$ cat config.mk
export PLATFORM = ihp-sg13g2
export DESIGN_NAME = score_tally
export DESIGN_NICKNAME = d
export VERILOG_FILES = /design/src/rtl/score_tally.sv
export SDC_FILE = /design/constraint.sdc
export NUM_CORES = 1
export LEC_CHECK = 0
export BUFFER_PORTS_ARGS = -buffer_cell sg13g2_buf_4
export CAP_MARGIN = 20
export CORE_MARGIN = 20
export CORE_UTILIZATION = 45
export CTS_BUF_LIST = sg13g2_buf_4 sg13g2_buf_8
export DETAILED_ROUTE_END_ITERATION = 8
export PLACE_DENSITY = 0.71
export SETUP_SLACK_MARGIN = 0.4
export SLEW_MARGIN = 20
export SYNTH_ARGS = -nofsm -noshare
export SYNTH_HDL_FRONTEND = slang
export SYNTH_SLANG_ARGS = --single-unit
$ cat constraint.sdc
create_clock -name frame_clk -period 5.7 [get_ports frame_clk]
set_input_delay 0.57 -clock frame_clk [delete_from_list [all_inputs] [get_ports frame_clk]]
set_output_delay 0.57 -clock frame_clk [all_outputs]
set_load 0.005 [all_outputs]
$ cat src/rtl/score_tally.sv
// score_tally: game-level scorekeeper fed by the per-lane arrow droppers.
//
// Collects the dropper score flags, turns their rising edges into hits and
// keeps score (saturating at SCORE_MAX), combo, max combo and hit count while
// running the Idle -> Play -> Done game sequence from the shared keycode.
//
// Ports:
//   frame_clk    in   1        frame-rate clock (vsync)
//   Reset        in   1        synchronous, active-high
//   keycode      in   8        8'h2c starts a game, 8'h01 restarts after Done
//   score_vec    in   N_DROPS  dropper score flags (levels)
//   score_bcd    out  16       4-digit BCD of the score
//   combo        out  8        current combo
//   max_combo    out  8        best combo this game
//   hit_count    out  8        hits this game, saturating at 255
//   playing      out  1        high in Play
//   game_over    out  1        high in Done
//   hiscore_bcd  out  16       BCD high score (0 unless SCORE_TALLY_HISCORE_EN)
//
// Build option: define SCORE_TALLY_HISCORE_EN to keep a high score that
// survives restarts (cleared only by Reset).

module score_tally #(
    parameter int unsigned N_DROPS       = 32,
    parameter int unsigned SONG_FRAMES   = 2400,
    parameter int unsigned COMBO_TIMEOUT = 90,
    parameter int unsigned BONUS_THRESH  = 10,
    parameter int unsigned SCORE_MAX     = 9999
) (
    input  logic               frame_clk,
    input  logic               Reset,
    input  logic [7:0]         keycode,
    input  logic [N_DROPS-1:0] score_vec,
    output logic [15:0]        score_bcd,
    output logic [7:0]         combo,
    output logic [7:0]         max_combo,
    output logic [7:0]         hit_count,
    output logic               playing,
    output logic               game_over,
    output logic [15:0]        hiscore_bcd
);

    localparam int unsigned CW = $clog2(N_DROPS + 1);
    localparam int unsigned FW = $clog2(SONG_FRAMES + 1);
    localparam int unsigned TW = $clog2(COMBO_TIMEOUT + 1);
    localparam logic [7:0] KEY_START   = 8'h2c;
    localparam logic [7:0] KEY_RESTART = 8'h01;

    typedef enum logic [1:0] {IDLE, PLAY, DONE} state_t;

    state_t             state, state_next;
    logic [13:0]        score, score_next;
    logic [7:0]         combo_next, max_next, hits_next;
    logic [FW-1:0]      frame_cnt, frame_next;
    logic [TW-1:0]      to_cnt, to_next;
    logic [N_DROPS-1:0] prev_vec, new_hits;
    logic [CW-1:0]      n_hits;
    logic [CW:0]        add_amt;
    logic [14:0]        score_sum;
    logic [15:0]        combo_sum, hits_sum;

    function automatic logic [15:0] bin2bcd(input logic [13:0] bin);
        logic [15:0] bcd;
        bcd = '0;
        for (int unsigned i = 0; i < 14; i++) begin
            for (int unsigned d = 0; d < 4; d++) begin
                if (bcd[4*d +: 4] >= 4'd5)
                    bcd[4*d +: 4] = bcd[4*d +: 4] + 4'd3;
            end
            bcd = {bcd[14:0], bin[13-i]};
        end
        return bcd;
    endfunction

    // Only rising edges are hits; a flag dropping back to 0 just re-arms it.
    always_comb begin
        new_hits = score_vec & ~prev_vec;
        n_hits   = '0;
        for (int unsigned i = 0; i < N_DROPS; i++)
            n_hits = n_hits + CW'(new_hits[i]);
    end

    always_comb begin
        state_next = state;
        score_next = score;
        combo_next = combo;
        max_next   = max_combo;
        hits_next  = hit_count;
        frame_next = frame_cnt;
        to_next    = to_cnt;

        // Bonus decision uses the combo from before this frame's hits.
        add_amt   = (combo >= 8'(BONUS_THRESH)) ? {n_hits, 1'b0} : {1'b0, n_hits};
        score_sum = 15'(score) + 15'(add_amt);
        combo_sum = 16'(combo) + 16'(n_hits);
        hits_sum  = 16'(hit_count) + 16'(n_hits);

        case (state)
            IDLE: begin
                score_next = '0;
                combo_next = '0;
                max_next   = '0;
                hits_next  = '0;
                frame_next = '0;
                to_next    = '0;
                if (keycode == KEY_START)
                    state_next = PLAY;
            end
            PLAY: begin
                score_next = (score_sum > 15'(SCORE_MAX)) ? 14'(SCORE_MAX) : score_sum[13:0];
                if (n_hits != '0) begin
                    combo_next = (combo_sum > 16'd255) ? 8'hff : combo_sum[7:0];
                    to_next    = '0;
                end else if (to_cnt == TW'(COMBO_TIMEOUT - 1)) begin
                    combo_next = '0;
                    to_next    = '0;
                end else begin
                    to_next = to_cnt + TW'(1);
                end
                max_next   = (combo_next > max_combo) ? combo_next : max_combo;
                hits_next  = (hits_sum > 16'd255) ? 8'hff : hits_sum[7:0];
                frame_next = frame_cnt + FW'(1);
                if (frame_cnt == FW'(SONG_FRAMES - 1))
                    state_next = DONE;
            end
            DONE: begin
                // Tallies clear on the restart edge so Idle is entered at zero.
                if (keycode == KEY_RESTART) begin
                    state_next = IDLE;
                    score_next = '0;
                    combo_next = '0;
                    max_next   = '0;
                    hits_next  = '0;
                    frame_next = '0;
                    to_next    = '0;
                end
            end
            default: state_next = IDLE;
        endcase
    end

    always_ff @(posedge frame_clk) begin
        if (Reset) begin
            state     <= IDLE;
            score     <= '0;
            combo     <= '0;
            max_combo <= '0;
            hit_count <= '0;
            frame_cnt <= '0;
            to_cnt    <= '0;
            prev_vec  <= '0;
            playing   <= 1'b0;
            game_over <= 1'b0;
        end else begin
            state     <= state_next;
            score     <= score_next;
            combo     <= combo_next;
            max_combo <= max_next;
            hit_count <= hits_next;
            frame_cnt <= frame_next;
            to_cnt    <= to_next;
            prev_vec  <= score_vec;
            playing   <= (state_next == PLAY);
            game_over <= (state_next == DONE);
        end
    end

    assign score_bcd = bin2bcd(score);

`ifdef SCORE_TALLY_HISCORE_EN
    logic [13:0] hiscore;

    // Captured on Play->Done so the final frame's hits are included.
    always_ff @(posedge frame_clk) begin
        if (Reset)
            hiscore <= '0;
        else if (state == PLAY && state_next == DONE && score_next > hiscore)
            hiscore <= score_next;
    end

    assign hiscore_bcd = bin2bcd(hiscore);
`else
    assign hiscore_bcd = 16'h0000;
`endif

endmodule

# [Yosys cells after proc, flatten, opt, wreduce, memory -nomap -nowiden]
# Index checks and enable logic that the tools add are counted.
# W data, S select, Z words.
[op_classes] n_addsub=62 multipliers=0 div=0 magnitude_cmp=31 n_eq_ne=10 shift=0 mux=50 n_bitwise=2 reduce_logical=5
[op_table] cell="$add A6 B1 Y6" n=26
[op_table] cell="$mux W4" n=24
[op_table] cell="$ge A4 B3 Y1 const B" n=22
[op_table] cell="$add A4 B2 Y4 const B" n=21
[op_table] cell="$pmux W8 S3" n=3
[op_table] cell="$mux W8" n=7
[op_table] cell="$pmux W14 S3" n=1
[op_table] cell="$pmux W12 S3" n=1
[op_table] cell="$and A32 B32 Y32" n=1
[op_table] cell="$not A32 Y32" n=1
[op_table] cell="$mux W14" n=2
[op_table] cell="$mux W7" n=4
[op_table] cell="$pmux W7 S3" n=1
[op_table] cell="$add A8 B6 Y9" n=2
[op_table] cell="$gt A9 B8 Y1 const B" n=2
[op_table] cell="$add A14 B7 Y15" n=1
[op_table] cell="$gt A15 B14 Y1 const B" n=1
[op_table] cell="$add A12 B1 Y12 const B" n=1
[op_table] cell="$add A3 B2 Y4 const B" n=3
[op_table] cell="$eq A12 B12 Y1 const B" n=1
[op_table] cell="$ge A3 B3 Y1 const B" n=4
[op_table] cell="$mux W12" n=1
[op_table] cell="$eq A8 B1 Y1 const B" n=1
[op_table] cell="$eq A8 B6 Y1 const B" n=1
[op_table] cell="other kinds (21)" n=28
[word_totals] regBits=93 latchBits=0 mem_bits_rw=0 rom_bits=0 input_bits=42 output_inout_bits=58 memories=0

# [Depth between registers and ports, before layout]
# Gate-level depths: netlist of run 1.
[depth] ltp_word=41 depth_mapped=30

# [Worst setup path before layout of run 1]
# Ideal clock, no wire load.
[synth_path] kind="input -> register" start="in score_vec[5]" end="reg max_combo[3]" setup_time_ns=0.118 arrival_time_ns=3.972 t_required_ns=5.582 path_slack_ns=1.610 stages=25 path_cell_list="nor2b_1 buf_1 xor2_1 xnor2_1 xnor2_1 xnor2_1 xnor2_1 a21oi_1 xor2_1 nand4_1 and3_1 buf_8 xnor2_1 xnor2_1 a21oi_2 nor2_2 o21ai_1 nor4_2 nor2_2 o21ai_1 a21oi_1 a221oi_1 o21ai_1 buf_4 mux2_1"
[synth_via] elab_chain_cells=36
[synth_lines] element="start: declaration" line="33" source="input logic [N_DROPS-1:0] score_vec,"
[synth_lines] element="$and A32 B32 Y32 *" line="77" source="new_hits = score_vec & ~prev_vec;"
[synth_lines] element="$add A5 B1 Y6 *" line="80" source="n_hits = n_hits + CW'(new_hits[i]);"
[synth_lines] element="$add A6 B1 Y6 * (26 in series)" line="80"
[synth_lines] element="$add A8 B6 Y9" line="95" source="combo_sum = 16'(combo) + 16'(n_hits);"
[synth_lines] element="$gt A9 B8 Y1" line="112" source="combo_next = (combo_sum > 16'd255) ? 8'hff : combo_sum[7:0];"
[synth_lines] element="$mux W8" line="112"
[synth_lines] element="$mux W8 *" line="111" source="if (n_hits != '0) begin"
[synth_lines] element="$mux W8 *" line="98" source="case (state)"
[synth_lines] element="$gt A8 B8 Y1" line="120" source="max_next = (combo_next > max_combo) ? combo_next : max_combo;"
[synth_lines] element="$ne A2 B2 Y1 (no source line)"
[synth_lines] element="$reduce_and A3 Y1 (no source line)"
[synth_lines] element="end signal: assignment" line="158" source="max_combo <= max_next;"
[synth_lines] element="end: declaration" line="36" source="output logic [7:0] max_combo,"
# Mark *: on every way between the ends. The rest lies on a longest branch, timed or not. The select of a mux whose other input is x is not followed.
# A chain may end at the register's enable or synchronous reset.

# [Worst setup path in the final report of run 1]
[layout_path] start="in score_vec[5]" end="reg max_combo[2]"
# The elaborated chain is that of the path after synthesis.

==> flow_summary.json, run 1 <==
{
  "diodes": 0,
  "placed_cells": 1491,
  "min_period_ns": 4.85,
  "cts_sinks": 91,
  "critPathKind": "in2reg",
  "vias": 9102,
  "num_tap_cells": 0,
  "critPathMaxStageDelay_ns": 0.31,
  "n_fill_cell": 2241,
  "fp.dieH_um": 232,
  "p_total_mw": 2.78,
  "cp-end-kind": "flop",
  "critPathTopFamily": "simple AND/OR/NAND/NOR gates",
  "wl_per_cell_um": 21.0,
  "dp_hpwl_mm": 26.0,
  "synth_seq_area_share": 0.268,
  "die_w_um": 232,
  "antenna_found_initial": 0,
  "clk_latency_ns": 0.24,
  "final_common_cell": "o21ai_1",
  "min_path_cells": 2,
  "nets": 1555,
  "ant_nets": 0,
  "utilization": 0.513,
  "clkTransAtPathRegs_ns": 0.03,
  "cts_root_buf": "buf_8",
  "routed_via_density": 6.00,
  "cp_num_buf_inv": 5,
  "ys_types": 39,
  "gp_congestion": 0.524,
  "start_kind": "input pin",
  "reg2reg_depth": 25,
  "fmax_mhz": 206,
  "io_pins": 100,
  "wl_metal4_um": 900,
  "reg2reg_to": "max_combo[2]$_SDFFE_PP0P_",
  "reg2reg_from": "prev_vec[3]$_SDFF_PP0_",
  "drv_cap": 0,
  "setup_violations": 0,
  "drive_gt1_frac": 0.0745,
  "required_ns": 5.82,
  "postSynthAreaPerCell_um2": 12.2,
  "p_per_area_nw_per_um2": 150,
  "leakage_nw": 1170,
  "skew_ns": 0.0131,
  "grt-ovfl-total": 0,
  "failed_checks": "fanout limit",
  "netlist_instances": 1360,
  "grt_max_degree": 17,
  "numCtsBuffers": 17,
  "slew-limit-headroom": 0.797,
  "path_max_fanout": 7,
  "crit_path_top_delay_cell": "a221oi_1",
  "ir_drop_mv": 25.4,
  "instances_no_fill": 1516,
  "grt_use_total": 0.0786,
  "finalSetupTns_ns": 0,
  "hold_slack_ns": 0.298,
  "placementRows": 50,
  "first_pass_iters": 5,
  "cts_tree": "built",
  "drt_iter0_drc": 449,
  "drc": 0,
  "syn-cell-area_um2": 16600,
  "numPortBuffers": 83,
  "min_from": "score[13]$_SDFFE_PP0P_",
  "cp.arrival_ns": 4.98,
  "grt_pass1_wl_mm": 52.8,
  "worst_hold_path_type": "reg2reg",
  "ys_seq_elements": 91,
  "final_cell_mix": "o21ai_1, nor2_1, nand2_1",
  "status": "finished with violations",
  "worst_pin_slew_ns": 0.509,
  "dieArea_um2": 53900,
  "synthFlopType": "dfrbpq_1",
  "ff2ff_setup_slack_ns": 1.10,
  "drv_fanout": 1,
  "start_util": 0.459,
  "synthTopCellsByArea": "dfrbpq_1, o21ai_1, a21oi_1",
  "grt_pass1_vias": 9036,
  "hold_viol_final": 0,
  "wl_metal2_mm": 16.7,
  "whs_endpoint": "score[13]$_SDFFE_PP0P_",
  "fin_crit_sh": 0.852,
  "cts_max_path_buffers": 2,
  "synth_area_leader_cell": "dfrbpq_1",
  "routed_wl_mm": 31.9,
  "dr_wl_metal3_mm": 14.2,
  "cp.depth": 26,
  "htreeDepth": 4,
  "yosysTopAreaCellShare": 0.268,
  "area_growth_syn_to_layout_pct": 11.7,
  "post_cts_resize_count": 0,
  "core_um2": 36200,
  "rsz0062_at_grt": "no",
  "synth_warnings": 1,
  "slew_viol_final": 0
}
## logic make-up after synthesis
family,Yosys count,share of synthesized area
compound gates,351,0.215
xor+xnor,93,0.0813
buf+inv,182,0.0780
flops,91,0.268
mux,23,0.0263
other cells,2,0.000874
simple gates,618,0.330
## area by class of cell
class | instances | area (um^2) | share of cell area
timing repair buffer | 164 | 1790 | 0.0967
sequential | 91 | 4460 | 0.240
clock buffer | 17 | 401 | 0.0216
clock inverter | 5 | 27.2 | 0.00147
multi-input combinational | 1085 | 10800 | 0.584
tie | 107 | 777 | 0.0418
inverter | 47 | 256 | 0.0138
## worst reg2reg max path, delay by kind of cell (launching register included)
family	cells	stage delay [ns]
flip-flops	1	0.17
AO/OA/AOI/OAI	6	1.14
XOR/XNOR	4	0.83
buffers and inverters	4	0.67
multiplexers	2	0.33
AND/OR/NAND/NOR	9	1.35
## metrics by stage
stage,setup WS (ns),instance area [um^2]
CTS,0.731,18500
global route,0.532,18600
global placement,0.701,18100
finish,0.846,18600
detailed placement,0.471,18100
floorplan,1.61,17400
## power breakdown
group          switching (mW)  total [mW]  internal (mW)
logic                   0.928        1.52          0.588
registers             0.00277       0.878          0.876
clock network           0.165       0.386          0.220
total                    1.10        2.78           1.68
## per-layer routing
layer / part of all wire / global-route usage / vias to the layer above
Metal2: 0.52 / 0.197 / 3995
Metal1: - / - / 4942
Metal3: 0.45 / 0.125 / 161
Metal4: 0.028 / 0.000887 / 4
Metal5: 0.00047 / 0 / -
## state kept, by name, summed over array words and instances (netlist names), 7 cells and up
signal	count
to_cnt	7
prev_vec	32
frame_cnt	12
score	14
max_combo	8
combo	8
hit_count	8
## Yosys cell counts (2+ instances only)
library cell  number
a21o_1            40
a21oi_1          108
a221oi_1          31
a22oi_1           35
and2_1            22
and3_1            18
and4_1             9
buf_1            127
buf_2              3
buf_4              3
buf_8              2
dfrbpq_1          91
inv_1             47
mux2_1            22
nand2_1          117
nand2b_1          55
nand2b_2           2
nand3_1           62
nand3b_1           6
nand4_1           34
nor2_1           122
nor2_2             2
nor2b_1           83
nor2b_2            4
nor3_1            35
nor4_1            12
o21ai_1          135
or2_1             23
or3_1              5
or4_1              5
xnor2_1           64
xor2_1            29
## worst max path at each step
stage	slack (ns)	from	to
2_1_floorplan	1.61	score_vec[5]	max_combo[3]$_SDFFE_PP0P_
3_5_place_dp	0.47	score_vec[5]	max_combo[2]$_SDFFE_PP0P_
6_report	0.85	score_vec[5]	max_combo[2]$_SDFFE_PP0P_
3_3_place_gp	0.70	score_vec[5]	max_combo[0]$_SDFFE_PP0P_
5_1_grt	0.53	score_vec[11]	max_combo[6]$_SDFFE_PP0P_
4_1_cts	0.73	score_vec[5]	max_combo[0]$_SDFFE_PP0P_
## repair_timing
item / in CTS / in global routing
setup endpoints to repair: 0 / 4
hold buffers: 0 / 0
setup buffers: 0 / 3
No activity file was read; power rests on OpenSTA's default activity.
==> run 2: changes to the inputs <==
--- a/config.mk
+++ b/config.mk
@@ -7,6 +7,7 @@
 export LEC_CHECK = 0
 export BUFFER_PORTS_ARGS = -buffer_cell sg13g2_buf_4
 export CAP_MARGIN = 20
+export CORE_ASPECT_RATIO = 1.75
 export CORE_MARGIN = 20
 export CORE_UTILIZATION = 45
 export CTS_BUF_LIST = sg13g2_buf_4 sg13g2_buf_8
==> flow_summary.json, run 2 (synthesized netlist as in run 1, its figures left out) <==
{
  "skew_ns": 0.00636,
  "p_sw_mw": 1.13,
  "final_common_cell": "o21ai_1",
  "grt-ovfl-total": 0,
  "ff2ff_setup_slack_ns": 1.13,
  "slew_viol_final": 0,
  "io_pins": 100,
  "clkTransAtPathRegs_ns": 0.03,
  "multi_input_area_um2": 10800,
  "regArea_um2": 4460,
  "grt_max_degree": 17,
  "min_path_cells": 2,
  "grt_pass1_vias": 8593,
  "largest_reg_flops": 32,
  "crit_path_top_delay_cell": "xnor2_1",
  "cts_root_buf": "buf_8",
  "critPathMaxStageDelay_ns": 0.27,
  "nets": 1555,
  "gp_congestion": 0.518,
  "htreeDepth": 4,
  "path_max_fanout": 8,
  "grt_use_total": 0.0838,
  "drv_cap": 0,
  "n_fill_cell": 2191,
  "min_period_ns": 4.83,
  "top_register": "prev_vec",
  "stdcell_area_um2": 18600,
  "start_kind": "input pin",
  "cp-end-kind": "flop",
  "p_per_area_nw_per_um2": 151,
  "min_from": "frame_cnt[11]$_SDFFE_PP0P_",
  "drc": 0,
  "routed_wl_mm": 33.9,
  "die_w_um": 185,
  "post_cts_resize_count": 0,
  "routed_via_density": 6.26,
  "area_growth_syn_to_layout_pct": 11.8,
  "fp.dieH_um": 294,
  "core_um2": 36200,
  "dieArea_um2": 54500,
  "cts_tree": "built",
  "worst_pin_slew_ns": 0.486,
  "final_cell_mix": "o21ai_1, nor2_1, nand2_1",
  "p_clk_frac": 0.138,
  "switching_share": 0.403,
  "drv_fanout": 1,
  "reg2reg_from": "prev_vec[5]$_SDFF_PP0_",
  "hold_buffers": 0,
  "rsz0062_at_grt": "no",
  "failed_checks": "fanout limit",
  "fin_crit_sh": 0.848,
  "diodes": 0,
  "status": "finished with violations",
  "ant_nets": 0,
  "internal_power_mw": 1.68,
  "start_util": 0.459,
  "p_seq_frac": 0.312,
  "reg2reg_depth": 24,
  "placementRows": 66,
  "num_tap_cells": 0,
  "setup_violations": 0,
  "timing.critical_path.from": "score_vec[5]",
  "drive_gt1_frac": 0.0745,
  "required_ns": 5.80,
  "vias": 9492,
  "cts_sinks": 91,
  "drt_iter0_drc": 489,
  "clk_latency_ns": 0.24,
  "critPathKind": "in2reg",
  "fmax_mhz": 207,
  "numPortBuffers": 83,
  "whs_endpoint": "frame_cnt[11]$_SDFFE_PP0P_",
  "placed_cell_area_um2": 18100,
  "grt_pass1_wl_mm": 54.2,
  "reg2reg_to": "score[3]$_SDFFE_PP0P_",
  "first_pass_iters": 5,
  "cts_max_path_buffers": 2,
  "numCtsBuffers": 17,
  "antenna_found_initial": 0,
  "cp.arrival_ns": 4.94,
  "wl_per_cell_um": 22.3,
  "dp_hpwl_mm": 27.7,
  "ir_drop_mv": 1.87,
  "top_regs": "prev_vec (32), score (14), frame_cnt (12)",
  "finalSetupTns_ns": 0,
  "slew-limit-headroom": 0.806,
  "hold_viol_final": 0,
  "leakage_nw": 1170,
  "crit_top_cell": "xnor2_1",
  "pwr-share-comb": 0.550,
  "worst_hold_path_type": "reg2reg"
}
run 2: cell types whose count changed in the layout (fill, tap and decap cells not counted):
cell   delta
buf_2     -1
buf_8     +1
run 2: stage by stage:
stage	instances	utilization	worst slack [ns]	power, mW	hold WS [ns]
2_1_floorplan	1465	-	1.61	2.18	0.279
3_3_place_gp	1493	0.501	0.630	2.39	0.303
3_5_place_dp	1493	0.501	0.416	2.41	0.303
4_1_cts	1515	0.513	0.675	2.81	0.313
5_1_grt	1516	0.514	0.456	3.02	0.338
6_report	1516	0.514	0.866	2.81	0.313
run 2: cell type report:
type                       count  area share
clock buffer                  17      0.0216
clock inverter                 5     0.00147
inverter                      47      0.0138
multi-input combinational   1085       0.584
sequential                    91       0.240
tie                          107      0.0418
timing repair buffer         164      0.0974
run 2: metal layers:
metal | global-route usage | vias to the layer above | wire (um)
Metal4 | 0.00551 | 2 | 2230
Metal2 | 0.245 | 4193 | 19900
Metal5 | 0 | - | 7
Metal1 | - | 4949 | -
Metal3 | 0.102 | 348 | 11800
run 2: worst max path at each step:
stage | to | slack [ns] | depth (start not counted)
after global routing | score[8]$_SDFFE_PP0P_ | 0.46 | 25
after global placement | max_combo[7]$_SDFFE_PP0P_ | 0.63 | 25
after CTS | max_combo[0]$_SDFFE_PP0P_ | 0.68 | 25
after detailed placement | max_combo[4]$_SDFFE_PP0P_ | 0.42 | 25
after floorplan | max_combo[3]$_SDFFE_PP0P_ | 1.61 | 25
final | score[3]$_SDFFE_PP0P_ | 0.87 | 25
run 2: critical path: cells and delay by family:
| family | cells | cell delay [ns] |
|---|---|---|
| buffers and inverters | 3 | 0.45 |
| AOI/OAI and AO/OA | 9 | 1.40 |
| and+or+nand+nor | 4 | 0.79 |
| xor gates and xnor gates | 9 | 1.71 |
run 2: what timing repair did:
| item | 4_1_cts | 5_1_grt |
|---|---|---|
| hold endpoints to repair | 0 | 0 |
| setup endpoints to repair | 0 | 8 |
| setup buffers | 0 | 1 |
run 2: power by group through the flow:
stage               combinational, mW  clock [mW]  sequential [mW]
CTS                              1.53       0.398            0.878
finish                           1.55       0.388            0.878
floorplan                        1.29           0            0.886
global placement                 1.50           0            0.887
detailed placement               1.53           0            0.887
global route                     1.72       0.419            0.878
==> run 3: changes to the inputs <==
--- a/config.mk
+++ b/config.mk
@@ -12,7 +12,7 @@
 export CORE_UTILIZATION = 45
 export CTS_BUF_LIST = sg13g2_buf_4 sg13g2_buf_8
 export DETAILED_ROUTE_END_ITERATION = 8
-export PLACE_DENSITY = 0.71
+export PLACE_DENSITY = 0.74
 export SETUP_SLACK_MARGIN = 0.4
 export SLEW_MARGIN = 20
 export SYNTH_ARGS = -nofsm -noshare
==> constraint.sdc (replaced) <==
create_clock -name frame_clk -period 4.2 [get_ports frame_clk]
set_input_delay 0.42 -clock frame_clk [delete_from_list [all_inputs] [get_ports frame_clk]]
set_output_delay 0.42 -clock frame_clk [all_outputs]
set_load 0.005 [all_outputs]
==> flow_summary.json, run 3 (synthesized netlist as in run 1, its figures left out) <==
{
  "fin_crit_sh": 0.970,
  "placed_cell_area_um2": 18900,
  "wl_per_cell_um": 21.3,
  "instances_no_fill": 1743,
  "p_per_area_nw_per_um2": 228,
  "cp-end-kind": "flop",
  "status": "finished with violations",
  "cts_tree": "built",
  "cts_sinks": 91,
  "routed_wl_mm": 37.1,
  "vias": 10500,
  "required_ns": 4.32,
  "drv_cap": 0,
  "slew_viol_final": 0,
  "worst_pin_slew_ns": 0.364,
  "stdcell_area_um2": 20900,
  "cts_max_path_buffers": 2,
  "clk_latency_ns": 0.24,
  "critPathKind": "in2reg",
  "htreeDepth": 4,
  "fmax_mhz": 245,
  "ant_nets": 0,
  "post-place-ws_ns": -0.0663,
  "skew_ns": 0.00536,
  "n_fill_cell": 2053,
  "area_growth_syn_to_layout_pct": 26.0,
  "gp_congestion": 0.515,
  "min_path_cells": 2,
  "placed_cells": 1587,
  "finalSetupTns_ns": 0,
  "fin_ws_ns": 0.126,
  "crit_path_top_delay_cell": "nand4_1",
  "grt_max_degree": 17,
  "fp.dieH_um": 294,
  "setup_violations": 0,
  "final_cell_mix": "buf_1, o21ai_1, nor2_1",
  "failed_checks": "fanout limit",
  "die_w_um": 185,
  "critPathMaxStageDelay_ns": 0.23,
  "top_regs": "prev_vec (32), score (14), frame_cnt (12)",
  "numPortBuffers": 83,
  "routed_via_density": 6.01,
  "num_tap_cells": 0,
  "drive_gt1_frac": 0.144,
  "cts_root_buf": "buf_8",
  "drc": 0,
  "antenna_found_initial": 0,
  "ir_drop_mv": 8.47,
  "final_common_cell": "buf_1",
  "reg2reg_from": "prev_vec[0]$_SDFF_PP0_",
  "worst_hold_path_type": "reg2reg",
  "clkTransAtPathRegs_ns": 0.03,
  "first_pass_iters": 4,
  "grt_use_total": 0.0886,
  "top_register": "prev_vec",
  "reg2reg_to": "max_combo[0]$_SDFFE_PP0P_",
  "dieArea_um2": 54500,
  "largest_reg_flops": 32,
  "grt_pass1_wl_mm": 57.4,
  "hold_viol_final": 0,
  "min_period_ns": 4.07,
  "drt_iter0_drc": 682,
  "placementRows": 66,
  "drv_fanout": 1,
  "ff2ff_setup_slack_ns": 0.19,
  "grt-ovfl-total": 0,
  "cp.arrival_ns": 4.19,
  "numCtsBuffers": 17,
  "grt_pass1_vias": 9235,
  "core_um2": 36200,
  "start_util": 0.459,
  "min_from": "frame_cnt[11]$_SDFFE_PP0P_",
  "start_kind": "input pin",
  "reg2reg_depth": 29,
  "leakage_nw": 1060,
  "dp_hpwl_mm": 28.2,
  "slew-limit-headroom": 0.855,
  "io_pins": 100,
  "nets": 1782,
  "path_max_fanout": 8,
  "utilization": 0.579,
  "diodes": 0,
  "rsz0062_at_grt": "yes",
  "whs_endpoint": "frame_cnt[11]$_SDFFE_PP0P_"
}
run 3: cell count changes in the layout (fill, tap and decap cells not counted), sizes merged:
cell,change
buf,+227
run 3: stage by stage:
| stage | total power, mW | hold WS, ns |
|---|---|---|
| detailed placement | 3.69 | 0.302 |
| floorplan | 2.97 | 0.279 |
| global route | 5.08 | 0.303 |
| CTS | 4.36 | 0.311 |
| finish | 4.77 | 0.315 |
| global placement | 3.63 | 0.296 |
run 3: metal layers:
metal | vias up | wire (um) | track usage
Metal1 | 5401 | - | -
Metal2 | 4572 | 21400 | 0.263
Metal3 | 500 | 12400 | 0.106
Metal4 | 4 | 3270 | 0.00378
Metal5 | - | 30 | 0
run 3: report_power, final:
part | switching (mW) | internal (mW)
Sequential | 0.00398 | 1.19
Clock | 0.237 | 0.299
Combinational | 1.61 | 1.43
run 3: worst max path at each step:
stage	from	end	slack (ns)	cells past startpoint
final	score_vec[5]	max_combo[0]$_SDFFE_PP0P_	0.13	30
after global routing	score_vec[9]	max_combo[0]$_SDFFE_PP0P_	-0.14	33
after CTS	score_vec[7]	max_combo[0]$_SDFFE_PP0P_	0.35	29
after detailed placement	score_vec[27]	max_combo[0]$_SDFFE_PP0P_	-0.07	27
after global placement	score_vec[5]	max_combo[4]$_SDFFE_PP0P_	0.06	27
after floorplan	score_vec[5]	max_combo[3]$_SDFFE_PP0P_	0.32	25
run 3: cell type report:
type | count | area (um^2) | share of cell area
multi-input cells | 1085 | 11200 | 0.533
clock buffers | 17 | 401 | 0.0192
repair buffers | 391 | 3840 | 0.183
tie cells | 107 | 777 | 0.0371
clock inverters | 5 | 27.2 | 0.00130
flip-flops and latches | 91 | 4470 | 0.213
inverters | 47 | 261 | 0.0125
run 3: worst max-delay path, delay by kind of cell:
| family | cells | cell delay (ns) |
|---|---|---|
| multiplexers | 1 | 0.17 |
| AO/OA/AOI/OAI | 7 | 0.93 |
| buffers and inverters | 8 | 0.81 |
| AND/OR/NAND/NOR | 14 | 1.86 |
run 3: what timing repair did:
| item | 4_1_cts | 5_1_grt |
|---|---|---|
| setup endpoints to repair | 35 | 50 |
| hold buffers | 0 | 0 |
| pin swaps | 51 | 78 |
| setup buffers | 50 | 84 |
| resized for setup | 26 | 103 |
